===== src/rtl/shift_pkg.sv =====
// Shared constants and types for the shift datapath and its two-port arbiter.
package shift_pkg;

    localparam int unsigned DATA_W = 32;
    localparam int unsigned AMT_W  = 5;
    localparam int unsigned OP_W   = 2;

    localparam logic [OP_W-1:0] OP_LSL  = 2'b00;
    localparam logic [OP_W-1:0] OP_LSR  = 2'b01;
    localparam logic [OP_W-1:0] OP_ASR  = 2'b10;
    localparam logic [OP_W-1:0] OP_RSVD = 2'b11;

    typedef enum logic [1:0] {
        ST_IDLE = 2'd0,
        ST_EXEC = 2'd1,
        ST_RESP = 2'd2
    } state_e;

    typedef struct packed {
        logic [OP_W-1:0]   op;
        logic [AMT_W-1:0]  amt;
        logic [DATA_W-1:0] data;
    } shift_req_t;

endpackage


===== src/rtl/shift.sv =====
// Combinational 32-bit shifter with one-hot left/right/math_shift controls and carry out.
module shift
    import shift_pkg::*;
(
    input  logic [DATA_W-1:0] src,
    input  logic [DATA_W-1:0] dst,
    input  logic              left,
    input  logic              right,
    input  logic              math_shift,
    output logic [DATA_W-1:0] result_c,
    output logic              cf_c
);

    logic [AMT_W-1:0]       amt;
    logic [DATA_W:0]        lsl_ext;
    logic [DATA_W:0]        lsr_ext;
    logic signed [DATA_W:0] asr_ext;
    logic                   unused_src_bits;

    assign amt             = src[AMT_W-1:0];
    assign unused_src_bits = ^src[DATA_W-1:AMT_W];

    // One guard bit beside the operand catches the last bit shifted out; amt==0 leaves it 0.
    assign lsl_ext = {1'b0, dst} << amt;
    assign lsr_ext = {dst, 1'b0} >> amt;
    assign asr_ext = $signed({dst, 1'b0}) >>> amt;

    always_comb begin
        result_c = '0;
        cf_c     = 1'b0;
        if (left) begin
            result_c = lsl_ext[DATA_W-1:0];
            cf_c     = lsl_ext[DATA_W];
        end else if (right) begin
            result_c = lsr_ext[DATA_W:1];
            cf_c     = lsr_ext[0];
        end else if (math_shift) begin
            result_c = asr_ext[DATA_W:1];
            cf_c     = asr_ext[0];
        end
    end

endmodule


===== src/rtl/shift_arbiter.sv =====
// Two-port valid/ready front end sharing one shift datapath; one operation in flight.
module shift_arbiter
    import shift_pkg::*;
#(
    parameter bit ROUND_ROBIN = 1'b1
) (
    input  logic              clk,
    input  logic              rst_n,
    input  logic              req0_valid,
    output logic              req0_ready,
    input  logic [OP_W-1:0]   req0_op,
    input  logic [DATA_W-1:0] req0_amt,
    input  logic [DATA_W-1:0] req0_data,
    input  logic              req1_valid,
    output logic              req1_ready,
    input  logic [OP_W-1:0]   req1_op,
    input  logic [DATA_W-1:0] req1_amt,
    input  logic [DATA_W-1:0] req1_data,
    output logic              resp0_valid,
    input  logic              resp0_ready,
    output logic [DATA_W-1:0] resp0_result,
    output logic              resp0_cf,
    output logic              resp1_valid,
    input  logic              resp1_ready,
    output logic [DATA_W-1:0] resp1_result,
    output logic              resp1_cf,
    output logic              busy
);

    state_e            state_q, state_d;
    logic              owner_q, owner_d;
    logic              rr_q, rr_d;
    shift_req_t        cap_q, cap_d;
    logic [DATA_W-1:0] res0_q, res0_d, res1_q, res1_d;
    logic              cf0_q, cf0_d, cf1_q, cf1_d;
    logic              rv0_q, rv0_d, rv1_q, rv1_d;
    logic              busy_q, busy_d;

    logic              grant1_c;
    logic              idle_c;
    logic              resp_hs_c;
    shift_req_t        req_sel_c;
    logic [DATA_W-1:0] sh_result_c;
    logic              sh_cf_c;
    logic              unused_amt_bits;

    assign unused_amt_bits = ^{req0_amt[DATA_W-1:AMT_W], req1_amt[DATA_W-1:AMT_W]};

    // Port 1 wins when it is alone, or on a tie when the round-robin pointer favours it.
    assign grant1_c   = req1_valid & (~req0_valid | (ROUND_ROBIN & rr_q));
    assign idle_c     = (state_q == ST_IDLE);
    assign req0_ready = idle_c & req0_valid & ~grant1_c;
    assign req1_ready = idle_c & grant1_c;

    assign req_sel_c = grant1_c
        ? '{op: req1_op, amt: req1_amt[AMT_W-1:0], data: req1_data}
        : '{op: req0_op, amt: req0_amt[AMT_W-1:0], data: req0_data};

    assign resp_hs_c = owner_q ? (rv1_q & resp1_ready) : (rv0_q & resp0_ready);

    shift u_shift (
        .src        (DATA_W'(cap_q.amt)),
        .dst        (cap_q.data),
        .left       (cap_q.op == OP_LSL),
        .right      (cap_q.op == OP_LSR),
        .math_shift (cap_q.op == OP_ASR),
        .result_c   (sh_result_c),
        .cf_c       (sh_cf_c)
    );

    always_comb begin
        state_d = state_q;
        owner_d = owner_q;
        rr_d    = rr_q;
        cap_d   = cap_q;
        res0_d  = res0_q;
        res1_d  = res1_q;
        cf0_d   = cf0_q;
        cf1_d   = cf1_q;
        rv0_d   = rv0_q;
        rv1_d   = rv1_q;
        busy_d  = busy_q;

        case (state_q)
            ST_IDLE: begin
                if (req0_ready | req1_ready) begin
                    owner_d = grant1_c;
                    cap_d   = req_sel_c;
                    busy_d  = 1'b1;
                    state_d = ST_EXEC;
                end
            end
            ST_EXEC: begin
                if (owner_q) begin
                    res1_d = sh_result_c;
                    cf1_d  = sh_cf_c;
                    rv1_d  = 1'b1;
                end else begin
                    res0_d = sh_result_c;
                    cf0_d  = sh_cf_c;
                    rv0_d  = 1'b1;
                end
                state_d = ST_RESP;
            end
            ST_RESP: begin
                // Pointer moves to the non-owner so a continuous loser is served next.
                if (resp_hs_c) begin
                    rv0_d   = 1'b0;
                    rv1_d   = 1'b0;
                    busy_d  = 1'b0;
                    rr_d    = ~owner_q;
                    state_d = ST_IDLE;
                end
            end
            default: begin
                state_d = ST_IDLE;
                rv0_d   = 1'b0;
                rv1_d   = 1'b0;
                busy_d  = 1'b0;
            end
        endcase
    end

    always_ff @(posedge clk or negedge rst_n) begin
        if (!rst_n) begin
            state_q <= ST_IDLE;
            owner_q <= 1'b0;
            rr_q    <= 1'b0;
            cap_q   <= '0;
            res0_q  <= '0;
            res1_q  <= '0;
            cf0_q   <= 1'b0;
            cf1_q   <= 1'b0;
            rv0_q   <= 1'b0;
            rv1_q   <= 1'b0;
            busy_q  <= 1'b0;
        end else begin
            state_q <= state_d;
            owner_q <= owner_d;
            rr_q    <= rr_d;
            cap_q   <= cap_d;
            res0_q  <= res0_d;
            res1_q  <= res1_d;
            cf0_q   <= cf0_d;
            cf1_q   <= cf1_d;
            rv0_q   <= rv0_d;
            rv1_q   <= rv1_d;
            busy_q  <= busy_d;
        end
    end

    assign resp0_valid  = rv0_q;
    assign resp1_valid  = rv1_q;
    assign resp0_result = res0_q;
    assign resp1_result = res1_q;
    assign resp0_cf     = cf0_q;
    assign resp1_cf     = cf1_q;
    assign busy         = busy_q;

endmodule


===== config.mk =====
export PLATFORM = asap7
export DESIGN_NAME = shift_arbiter
export DESIGN_NICKNAME = d
export VERILOG_FILES = /design/src/rtl/shift_pkg.sv /design/src/rtl/shift.sv /design/src/rtl/shift_arbiter.sv
export SDC_FILE = /design/constraint.sdc
export NUM_CORES = 1
export LEC_CHECK = 0
export ABC_AREA = 1
export BUFFER_PORTS_ARGS = -buffer_cell BUFx2_ASAP7_75t_R
export CORE_MARGIN = 2
export CORE_UTILIZATION = 64
export CORNER = BC
export CTS_BUF_LIST = BUFx4_ASAP7_75t_R BUFx8_ASAP7_75t_R
export CTS_CLUSTER_SIZE = 16
export DETAILED_ROUTE_END_ITERATION = 8
export GPL_ROUTABILITY_DRIVEN = 0
export GPL_TIMING_DRIVEN = 0
export PLACE_DENSITY_LB_ADDON = 0.08
export SLEW_MARGIN = 20
export SYNTH_ARGS = -nofsm -noshare
export SYNTH_HDL_FRONTEND = slang
export SYNTH_SLANG_ARGS = --single-unit

===== constraint.sdc =====
# times in ps, capacitances in fF
create_clock -name clk -period 320 [get_ports clk]
set_clock_uncertainty 15 [all_clocks]
set_input_delay 32 -clock clk [delete_from_list [all_inputs] [get_ports clk]]
set_output_delay 32 -clock clk [all_outputs]
set_load 3 [all_outputs]

After elaboration in Yosys (flattened, before gate mapping)
Index checks and enable logic that the tools add are counted.
{"block": "classes", "reduce_logical": 10, "bitwise": 13, "n_eq_ne": 8, "n_mux": 18, "shift": 3}
{"operator": "32-bit two-way mux", "n": 3}
{"operator": "39-bit two-way mux", "n": 1}
{"operator": "32-bit by 5-bit left shift with 33-bit output", "n": 1}
{"operator": "33-bit by 5-bit right shift with 33-bit output", "n": 1}
{"operator": "33-bit by 5-bit >>> shifter with 33-bit output", "n": 1}
{"operator": "2-bit AND reduction", "n": 5}
{"operator": "1-bit one-hot mux with 3 select lines", "n": 3}
{"operator": "3-bit AND reduction", "n": 3}
{"operator": "1-bit two-way mux", "n": 8}
{"operator": "1-bit AND", "n": 6}
{"operator": "2-bit inequality test, second input constant", "n": 3}
{"operator": "2-bit one-hot mux with 3 select lines", "n": 1}
{"operator": "1-bit NOT", "n": 5}
{"operator": "2-bit by 1-bit equality test with 1-bit output, second input constant", "n": 2}
{"operator": "2-bit equality test, second input constant", "n": 2}
{"operator": "2-bit zero test", "n": 2}
{"operator": "2-bit two-way mux", "n": 2}
{"operator": "2-bit by 1-bit inequality test with 1-bit output, second input constant", "n": 1}
{"operator": "1-bit OR", "n": 2}
{"block": "totals", "input_bits": 138, "register_bits": 112, "word_cells": 65}

Depth between registers and ports, before layout
Gate-level depths: netlist (run 1).
{"block": "depth", "ltp_word": 8, "mapped_depth": 12, "depth_no_buf": 11}

By module
A second synthesis (run 1) with hierarchy kept.
{"block": "unflattened", "cells_unflattened": 1499, "hier_area_um2": 167.233}
{"mod": "shift_arbiter", "cells_per_inst": 654, "instances": 1, "area_each_um2": 84.564, "seq_area_each_um2": 42.457}
{"mod": "shift", "cells_per_inst": 845, "instances": 1, "area_each_um2": 82.669, "seq_area_each_um2": 0.000}

Worst setup path after synthesis (run 1)
Ideal clock, no wire load.
{"block": "synth_path", "path_type": "reg-to-reg", "from": "register cap_q[38] (netlist bit)", "to": "register cf1_q (netlist: resp1_cf)", "setup_time_ps": 14.9, "arrival_time_ps": 200.5, "path_stages_with_launch": 11, "slack_ps": 89.6, "required_ps": 290.1, "path_cell_list": "DFFASRHQNx1 INVx1 NOR2x2 NOR2x2 NOR2x2 INVx3 AOI21x1 OAI21x1 NAND2x1 OAI21x1 NAND2x1"}
{"block": "synth_via", "elab_chain_cells": 4, "word_cells_on_any_way": 6, "cone_classes": "2 x eq/ne; 3 x mux; 1 x reduce/logical"}
{"element": "from (decl)", "line": "shift_arbiter.sv:33", "source": "shift_req_t cap_q, cap_d;"}
{"element": "from (signal assigned)", "line": "shift_arbiter.sv:141", "source": "cap_q <= cap_d;"}
{"element": "2-bit equality test", "line": "shift_arbiter.sv:66", "source": ".math_shift (cap_q.op == OP_ASR),"}
{"element": "1-bit two-way mux", "line": "shift.sv:37", "source": "end else if (math_shift) begin"}
{"element": "1-bit two-way mux", "line": "shift.sv:34", "source": "end else if (right) begin"}
{"element": "1-bit two-way mux *", "line": "shift.sv:31", "source": "if (left) begin"}
{"element": "to (signal assigned)", "line": "shift_arbiter.sv:133", "source": "cf1_q <= 1'b0;"}
{"element": "to (signal assigned)", "line": "shift_arbiter.sv:145", "source": "cf1_q <= cf1_d;"}
{"element": "to (decl)", "line": "shift_arbiter.sv:35", "source": "logic cf0_q, cf0_d, cf1_q, cf1_d;"}
Every way passes the cells marked *; elsewhere a longest branch is shown, timed or not.
A chain may end at the register's enable or synchronous reset.

Worst setup path after layout (run 1)
Same ends and word-level chain as after synthesis.

==> results of run 1 <==
## report_power, final
group          internal, uW  switching (uW)  total, uW
clock network           102             208        309
logic                  1670            3220       4880
registers               839             146        985
## placed cells by master, fill, tap and decap left out, drive strengths merged
cell | synthesis | routed
BUF | 98 | 388
OAI21 | 232 | 232
AOI21 | 217 | 217
NAND2 | 168 | 168
AO21 | 153 | 153
INV | 138 | 141
DFFASRHQN | 112 | 112
TIEHI | 1 | 112
AND2 | 90 | 90
NOR2 | 85 | 85
AND3 | 28 | 28
OA21 | 12 | 12
NOR3 | 9 | 9
NAND3 | 7 | 7
AOI211 | 3 | 3
CKINVDC | 0 | 3
AO32 | 2 | 2
OR3 | 2 | 2
OR4 | 1 | 1
OR2 | 1 | 1
AND4 | 1 | 1
## metal layers
metal / vias up / wire (um) / part of all wire (%)
M7: - / 1 / 0.022
M6: 2 / 6 / 0.13
M5: 7 / 167 / 3.7
M4: 154 / 675 / 15
M3: 1255 / 2277 / 50
M2: 7388 / 1436 / 31
M1: 5214 / - / -
## repair_timing
| action | CTS | global route |
|---|---|---|
| setup buffers | 0 | 0 |
| endpoints found under the setup margin | 0 | 0 |
| hold endpoints to repair | 94 | 1 |
| hold buffers | 123 | 1 |
## critical path, stage by stage (launching register included)
cell and delay [ps]:
DFFASRHQNx1 62, INVx1 25, NOR2x2 30, NOR2x2 17, NOR2x2 20, INVx3 17, AOI21x1 16, OAI21x1 13
NAND2x1 20, OAI21x1 11, NAND2x1 9
## stage by stage
| step | instance area, sq um | power, uW | setup slack (ps) | utilization, % | cells |
|---|---|---|---|---|---|
| after floorplan | 168.4 | 5025 | 89.61 | - | 1471 |
| after global placement | 183.0 | 5720 | 58.06 | 73.35 | 1741 |
| after detailed placement | 183.6 | 5764 | 53.44 | 73.61 | 1743 |
| after CTS | 195.0 | 6119 | 48.62 | 78.18 | 1882 |
| after global routing | 195.1 | 6354 | 40.46 | 78.21 | 1883 |
| final | 195.1 | 6177 | 44.60 | 78.21 | 1883 |
## cells by family after synthesis
family | Yosys count
DFF | 112
and+or+nand+nor | 392
other | 1
buffers and inverters | 236
AOI/OAI and AO/OA | 619
## cell type report
class	count	area, sq um
multi-input combinational	1011	105.3
inverter	138	6.226
timing repair buffer	280	20.92
fill	1347	54.35
sequential	112	42.46
clock inverter	6	1.341
clock buffer	10	1.094
tie	112	4.899
buffer	98	9.462
tap	116	3.383
## path summary, 6_finish.rpt
check / endpoint / slack [ps] / depth (start not counted) / start
max: resp1_cf / 45 / 10 / cap_q[38]
min: resp1_result[20] / 6 / 5 / rst_n
max reg2reg: resp1_cf / 45 / 10 / cap_q[38]
min reg2reg: resp1_result[13] / 33 / 2 / resp1_result[13]
max in group asynchronous: cap_q[25] / 243 / 5 / rst_n
min in group clk: cap_q[9] / 6 / 5 / req0_data[9]
## sequential cells by signal, summed over array words and instances, names as in the netlist
register,cells
cap_q,39
resp0_result,32
resp1_result,32
state_q,2
busy,1
owner_q,1
resp0_cf,1
resp0_valid,1
resp1_cf,1
resp1_valid,1
rr_q,1
## synth_stat cells, types with 2 or more instances
master         n
AO21x1       153
NOR2x2         7
NOR2x1        78
AOI211x1       3
AOI21x1      217
NAND2x1      139
INVx1        133
BUFx4          4
BUFx2         51
AND3x1        28
BUFx6f         4
NAND3x1        7
DFFASRHQNx1  112
BUFx12f        6
OAI21x1      232
INVx2          2
AO32x1         2
NOR3x1         9
BUFx5          6
AND2x2        90
OR3x1          2
BUFx4f         4
INVx3          2
BUFx3         23
NAND2x2       29
OA21x2        12
==> reports/metrics.cfg, run 1 <==
[run_status]
run_status = finished clean

[logic_synthesis]
ys_types = 31
synth_compound_area_share_pct = 41.43
synth_fa_ha_area_share_pct = 0
synth_comb_area_leader = compound AO/OA/AOI/OAI gates
synth-simple-area-share_pct = 22.99
ys_seq_elements = 112
synthFlopType = DFFASRHQNx1
synthTopCellsByArea = DFFASRHQNx1 26%, OAI21x1 17%, AOI21x1 15%, AO21x1 8.2%, NAND2x1 7.4%
synth_xor_area_share_pct = 0
yosys_warnings = 1
syn_inst = 1360
yosysSeqAreaShare_pct = 25.97
async_flop_share_pct = 100.0
yosys.area.top_type_share_pct = 25.97
yosys.area.top_type = DFFASRHQNx1
synth.cell_area_sq_um = 163.5
synth_area_per_cell_sq_um = 0.1202

[worst_setup_path]
critical_path_arrival_ps = 301
worstSetupStartpointType = register
end_kind = register
required_ps = 346
crit_fanout = 8
criticalPathCategory = register to register

[global_route]
grt_busiest_layer = M2
globalRouteTotalUtil_pct = 13.53
grtUsagem2_pct = 29.70
grt_pass1_wl_um = 6984
gr-total-overflow = 0
grt_use_m3_pct = 28.03
grt_max_degree = 49
grt_pass1_vias = 12470
groute.layer.m4.usage_pct = 4.604

[timing]
whs_ps = 5.977
max_freq_mhz = 3631
finalCritPeriodShare_pct = 86.06
maxSlewHeadroom_pct = 67.18
tns_ps = 0
setup_violations = 0
finalMaxSlewViolations = 0
min_period_ps = 275.4
rsz0062_at_grt = false
hold_violations = 0
worst_pin_slew_ps = 105.0

[drt]
vias = 14020
wl_per_cell_um = 2.424
routed_via_density = 7.446
drc = 0
wirelength_um = 4565
firstDrtPassIters = 4
drtIter0Drc = 360
drtAntennaViolNets = 0

[power]
p_leak_uw = 0.1048
ir_drop_mv = 14.41
p_per_area_nw_per_um2 = 31660

[final_layout]
area_delta_synth_final_pct = 19.32
antenna_cells = 0
nets = 1900
layout-drive-gt1-share_pct = 30.45

[cts]
clock_path_buffers = 2
htree_levels = 3
clock_latency_ps = 57
cts.sinks = 112
clk_pin_slew_ps = 27
cts_tree = done
numCtsBuffers = 9
cts-resized-gates = 0
cts_root_buf = BUFx4

[floorplan]
io_pins = 209
fp-row-count = 58
die_h_um = 19.98
core_area_sq_um = 249.5
die_x_um = 19.98
start_util_pct = 65.55
dieArea_sq_um = 399.4

[placement]
portBuffers = 154
dpl.hpwl_um = 3701

[hold_path]
min_path_type = input port to asynchronous set/reset pin

[flow_run]
maxCapViolCount = 0

No activity file was read; power rests on OpenSTA's default activity.
==> run 2: changes to the inputs <==
REMOVE_ABC_BUFFERS = 1   (was not set)
==> reports/metrics.cfg, run 2 (same netlist as run 1, synthesis figures left out) <==
[run_status]
run_status = finished clean

[global_route]
grt_pass1_wl_um = 6306  ; -9.7%
globalRouteTotalUtil_pct = 11.73  ; -1.8 points
gr-total-overflow = 0  ; unchanged
grt_max_degree = 48  ; -2.0%
grt_pass1_vias = 12280  ; -1.5%

[floorplan]
die_h_um = 19.98  ; unchanged
dieArea_sq_um = 399.4  ; unchanged
io_pins = 209  ; unchanged
die_x_um = 19.98  ; unchanged
core_area_sq_um = 249.5  ; unchanged
fp-row-count = 58  ; unchanged
start_util_pct = 65.55  ; unchanged

[placement]
portBuffers = 154  ; unchanged
dpl.hpwl_um = 3018  ; -18%

[drt]
firstDrtPassIters = 4  ; unchanged
wl_m3_um = 2016  ; -11%
routed_via_density = 7.367  ; -1.0%
drtAntennaViolNets = 0  ; unchanged
vias = 13450  ; -4.0%
drtIter0Drc = 254  ; -29%
drc = 0  ; unchanged
m2_length_um = 1374  ; -4.3%
wl_m4_um = 451  ; -33%
wirelength_um = 3963  ; -13%
wl_per_cell_um = 2.170  ; -10%

[timing]
max_freq_mhz = 3154  ; -13%
finalMaxSlewViolations = 0  ; unchanged
whs_ps = 2.541  ; -3.436 ps
min_period_ps = 317.1  ; +41.70 ps
maxSlewHeadroom_pct = 58.43  ; -8.7 points
tns_ps = 0  ; unchanged
worst_pin_slew_ps = 133.0  ; +28.00 ps
hold_violations = 0  ; unchanged
finalCritPeriodShare_pct = 99.09  ; +13 points
setup_violations = 0  ; unchanged

[final_layout]
layout-drive-gt1-share_pct = 28.71  ; -1.7 points
postLayoutCoreUtil_pct = 77.66  ; -0.56 points
layout_commonest_cell = BUFx2
largest_reg_flops = 39  ; unchanged
mostFrequentLayoutCells = 277 x BUFx2, 232 x OAI21x1, 217 x AOI21x1
largest-register = cap_q
area_delta_synth_final_pct = 18.47
nets = 1843  ; -3.0%
antenna_cells = 0  ; unchanged

[worst_setup_path]
criticalPathCategory = register to register
r2r-end = resp1_result[24]
reg2reg_from = cap_q[33]
critical_path_arrival_ps = 342  ; +41 ps
rrSetupSlack_ps = 3  ; -42 ps
worstSetupEndpoint = resp1_result[24]
end_kind = register
required_ps = 345  ; about the same
crit_fanout = 36  ; +28
worstSetupStartpointType = register
crit_start = cap_q[33]
rr_worst_depth = 9  ; -1

[flow_run]
maxCapViolCount = 0  ; unchanged

[power]
total_power_uw = 6098  ; -1.3%
p_per_area_nw_per_um2 = 31480  ; -0.58%
p_leak_uw = 0.1064  ; +1.5%
ir_drop_mv = 12.87  ; -11%

[cts]
htree_levels = 3  ; unchanged
cts.sinks = 112  ; unchanged
numCtsBuffers = 9  ; unchanged
clk_pin_slew_ps = 30  ; +3 ps
clock_path_buffers = 2  ; unchanged
cts_root_buf = BUFx4
clock_latency_ps = 57  ; about the same
cts_tree = done

[hold_path]
whs_path_depth = 4
min_path_type = input port to register

-- run 2: changes by cell type in the layout (fill, tap and decap cells not counted), moves of 4 or more --
cell	delta
BUFx2	-51
BUFx3	-16
BUFx10	+13
BUFx16f	+8
BUFx12f	-6
BUFx5	-6
BUFx4f	-4
INVx1	-4
-- run 2: power breakdown --
| part | leakage (uW) | switching [uW] | total (uW) | internal, uW |
|---|---|---|---|---|
| Sequential | 0.0126 | 164 | 1000 | 839 |
| Combinational | 0.0925 | 3080 | 4790 | 1710 |
| Clock | 0.00136 | 208 | 303 | 95.4 |
-- run 2: worst min-delay path by stage --
stage                      startpoint              end  slack, ps
after detailed placement        rst_n  resp0_result[4]         21
final                     resp1_ready       state_q[1]          3
after global placement           busy             busy         32
after CTS                 resp1_ready       state_q[1]          2
after global routing      resp1_ready       state_q[1]       0.02
after floorplan                 rst_n             busy        0.1
-- run 2: critical path, stage by stage, from the launching register on --
cell         delay, ps
DFFASRHQNx1         54
INVx3               32
BUFx16f             36
OR4x1               44
AO21x1              22
AOI21x1             15
NAND2x1              9
NAND2x1             20
OAI21x1             10
NAND2x1              9
-- run 2: timing repair --
action                     4_1_cts  5_1_grt
setup endpoints to repair      109       71
pin swaps                        2        1
hold buffers                   124        0
hold endpoints to repair       112        0
gates resized for setup         12        7
setup buffers                    4        4
cloned                           2        1
-- run 2: layer usage --
metal,share of wire (%),GRT usage (%)
M7,0,0
M2,35,26.70
M3,51,24.51
M5,3.1,2.388
M4,11,3.216
M6,0,0
-- run 2: final cells by class --
class                      count  area, sq um
timing repair buffer         318        28.47
fill                        1356        55.74
inverter                     138        6.459
tie                          112        4.899
timing repair inverter         1      0.08748
tap                          116        3.383
sequential                   112        42.46
multi-input combinational   1013        105.9
clock buffer                  10        1.021
clock inverter                 6        1.050
-- run 2: metrics by stage --
step	instances	setup slack (ps)	cell area, sq um
finish	1826	2.897	193.7
global route	1826	-0.2394	193.7
CTS	1821	0.4341	193.0
detailed placement	1675	-255.9	181.0
global placement	1643	-542.4	173.5
floorplan	1373	-397.7	158.9
==> run 3: changes to the inputs <==
ABC_AREA = not set   (was 1)
CORE_UTILIZATION = 63   (was 64)
==> reports/metrics.cfg, run 3 <==
[drt]
drtAntennaViolNets = 0  ; unchanged
wirelength_um = 4178  ; +5.4%
routed_via_density = 8.203  ; +11%
drc = 0  ; unchanged
firstDrtPassIters = 4  ; unchanged
vias = 14080  ; +4.7%
wl_per_cell_um = 2.433  ; +12%
drtIter0Drc = 585  ; +130%

[cts]
clk_pin_slew_ps = 29  ; about the same
numCtsBuffers = 9  ; unchanged
clock_latency_ps = 56  ; about the same
cts.sinks = 112  ; unchanged
clock_path_buffers = 2  ; unchanged
cts_tree = done
htree_levels = 3  ; unchanged
cts_root_buf = BUFx4

[logic_synthesis]
synth_comb_area_leader = compound AO/OA/AOI/OAI gates
synth.cell_area_sq_um = 152.1  ; -7.0%
syn_inst = 1250  ; -8.1%
synth_area_per_cell_sq_um = 0.1217  ; +1.2%
ys_types = 37  ; +19%
synth_most_common_cell = OA211x2
synthFlopType = DFFASRHQNx1
synth-simple-area-share_pct = 20.95  ; -2.0 points
synth_compound_area_share_pct = 41.36  ; -0.062 points
synth_xor_area_share_pct = 0.1054  ; +0.11 points
synthTopCellsByArea = DFFASRHQNx1 28%, OA211x2 12%, NAND2x1 6.1%, OA21x2 5.8%, AOI21x1 5.8%
yosys_warnings = 1  ; unchanged
async_flop_share_pct = 100.0  ; unchanged
yosys.area.top_type = DFFASRHQNx1
ys_seq_elements = 112  ; unchanged
synth_fa_ha_area_share_pct = 0  ; unchanged
yosysSeqAreaShare_pct = 27.91  ; +1.9 points
ys_top_cells_by_count = 150 x OA211x2, 135 x INVx1, 112 x DFFASRHQNx1
yosys.area.top_type_share_pct = 27.91  ; +1.9 points

[global_route]
grt_pass1_wl_um = 6361  ; +0.87%
grt_max_degree = 127  ; +160%
grt_pass1_vias = 11990  ; -2.4%
globalRouteTotalUtil_pct = 12.53  ; +0.80 points
gr-total-overflow = 0  ; unchanged

[power]
p_leak_uw = 0.1019  ; -4.2%
ir_drop_mv = 11.20  ; -13%
p_per_area_nw_per_um2 = 36610  ; +16%

[final_layout]
stdcell_count = 1717  ; -6.0%
mostFrequentLayoutCells = 305 x BUFx2, 150 x OA211x2, 132 x INVx1
antenna_cells = 0  ; unchanged
area_delta_synth_final_pct = 20.65
largest-register = cap_q
layout-drive-gt1-share_pct = 47.73  ; +19 points
nets = 1738  ; -5.7%
layout_commonest_cell = BUFx2
largest_reg_flops = 39  ; unchanged

[floorplan]
start_util_pct = 65.15  ; -0.40 points
io_pins = 209  ; unchanged
fp-row-count = 56  ; -3.4%
core_area_sq_um = 233.5  ; -6.4%
dieArea_sq_um = 381.8  ; -4.4%
die_x_um = 19.54  ; -2.2%
die_h_um = 19.54  ; -2.2%

[timing]
rsz0062_at_grt = true
hold_violations = 0  ; unchanged
setup_violations = 0  ; unchanged
min_period_ps = 318.0  ; +0.8843 ps
fin_ws_ps = 2.013  ; -0.8843 ps
max_freq_mhz = 3145  ; -0.28%
maxSlewHeadroom_pct = 42.94  ; -15 points
worst_pin_slew_ps = 182.6  ; +49.58 ps
finalCritPeriodShare_pct = 99.37  ; +0.28 points
finalMaxSlewViolations = 0  ; unchanged

[placement]
dp_cells = 1534  ; -8.4%
portBuffers = 154  ; unchanged
dpl.hpwl_um = 3074  ; +1.9%
dp_slack_ps = -77.64  ; +178.2 ps

[worst_setup_path]
required_ps = 343  ; -3 ps
worstSetupStartpointType = register
criticalPathCategory = register to register
crit_path_top_delay_cell = DFFASRHQNx1
crit_fanout = 25  ; -31%
end_kind = register
path_cells = BUFx10 > BUFx12 > BUFx16f > OR3x1 > OA211x2 > AO21x2 > OA222x2 > OA211x2 > AOI22x1
crit_path_max_incr_delay_ps = 62  ; +8 ps
crit_path_frequent_cell = OA211x2
critical_path_arrival_ps = 341  ; -2 ps

[flow_run]
maxCapViolCount = 0  ; unchanged

[hold_path]
min_path_type = input port to register

[run_status]
run_status = finished clean

run 3: changes by cell type after synthesis, sizes merged, moves of 62 or more:
cell / change
OA211: +150
AO21: -80
NAND2: -62
OR3: +78
OA21: +75
NOR2: -68
AOI21: -141
OAI21: -212
run 3: critical path, delay by kind of cell (launching register included):
kind | cells | cell delay (ps)
AO/OA/AOI/OAI | 5 | 118
buffers and inverters | 3 | 67
AND/OR/NAND/NOR | 1 | 26
flip-flops | 1 | 62
run 3: per-stage QoR:
step | instance area [sq um] | hold slack [ps] | setup TNS, ps | total power [uW] | util [%]
after floorplan | 148.4 | 0.09650 | -15444 | 5238 | -
after global placement | 162.8 | 23.31 | -26025 | 6087 | 69.74
after detailed placement | 168.2 | 23.76 | -3461 | 6111 | 72.02
after CTS | 182.8 | 0.2272 | 0 | 6610 | 78.30
after global routing | 183.5 | 0.08805 | -4.138 | 6896 | 78.60
final | 183.5 | 0.7912 | 0 | 6719 | 78.60
run 3: cells by family after synthesis:
| group | Yosys count |
|---|---|
| other cells | 1 |
| buf+inv | 253 |
| flops | 112 |
| xor+xnor | 1 |
| compound gates | 524 |
| simple gates | 359 |
run 3: timing repair:
action,4_1_cts,5_1_grt
setup endpoints to repair,66,56
setup buffers,9,6
hold buffers,152,0
resized for setup,6,4
hold endpoints to repair,72,0
pin swaps,0,2
run 3: path summary, 6_finish.rpt:
path	start	end	slack (ps)	cells after the start
worst min register to register	resp1_result[30]	resp1_result[30]	24	1
max in group asynchronous	rst_n	resp0_result[23]	230	5
worst max register to register	cap_q[32]	resp0_result[30]	2	9
min in group asynchronous	rst_n	cap_q[8]	9	5
worst min-delay path	req0_amt[4]	cap_q[36]	0.8	5
worst max-delay path	cap_q[32]	resp0_result[30]	2	9
run 3: area by class of cell:
class | count | area [sq um]
flip-flops and latches | 112 | 42.46
inverters | 137 | 6.182
multi-input cells | 884 | 95.02
clock buffers | 9 | 0.9185
repair buffers | 344 | 29.26
tie cells | 112 | 4.899
fillers | 1202 | 49.97
well taps | 112 | 3.266
clock inverters | 7 | 1.545
run 3: power breakdown:
part / switching (uW) / total, uW / internal (uW)
sequential: 339 / 1310 / 966
clock: 206 / 296 / 89.9
combinational: 2640 / 5120 / 2470
total: 3190 / 6720 / 3530
run 3: layer usage:
layer | wire length (um) | track usage, %
M7 | 0 | 0
M3 | 2039 | 25.28
M4 | 625 | 3.824
M6 | 17 | 0.1578
M2 | 1302 | 28.39
M5 | 193 | 3.451
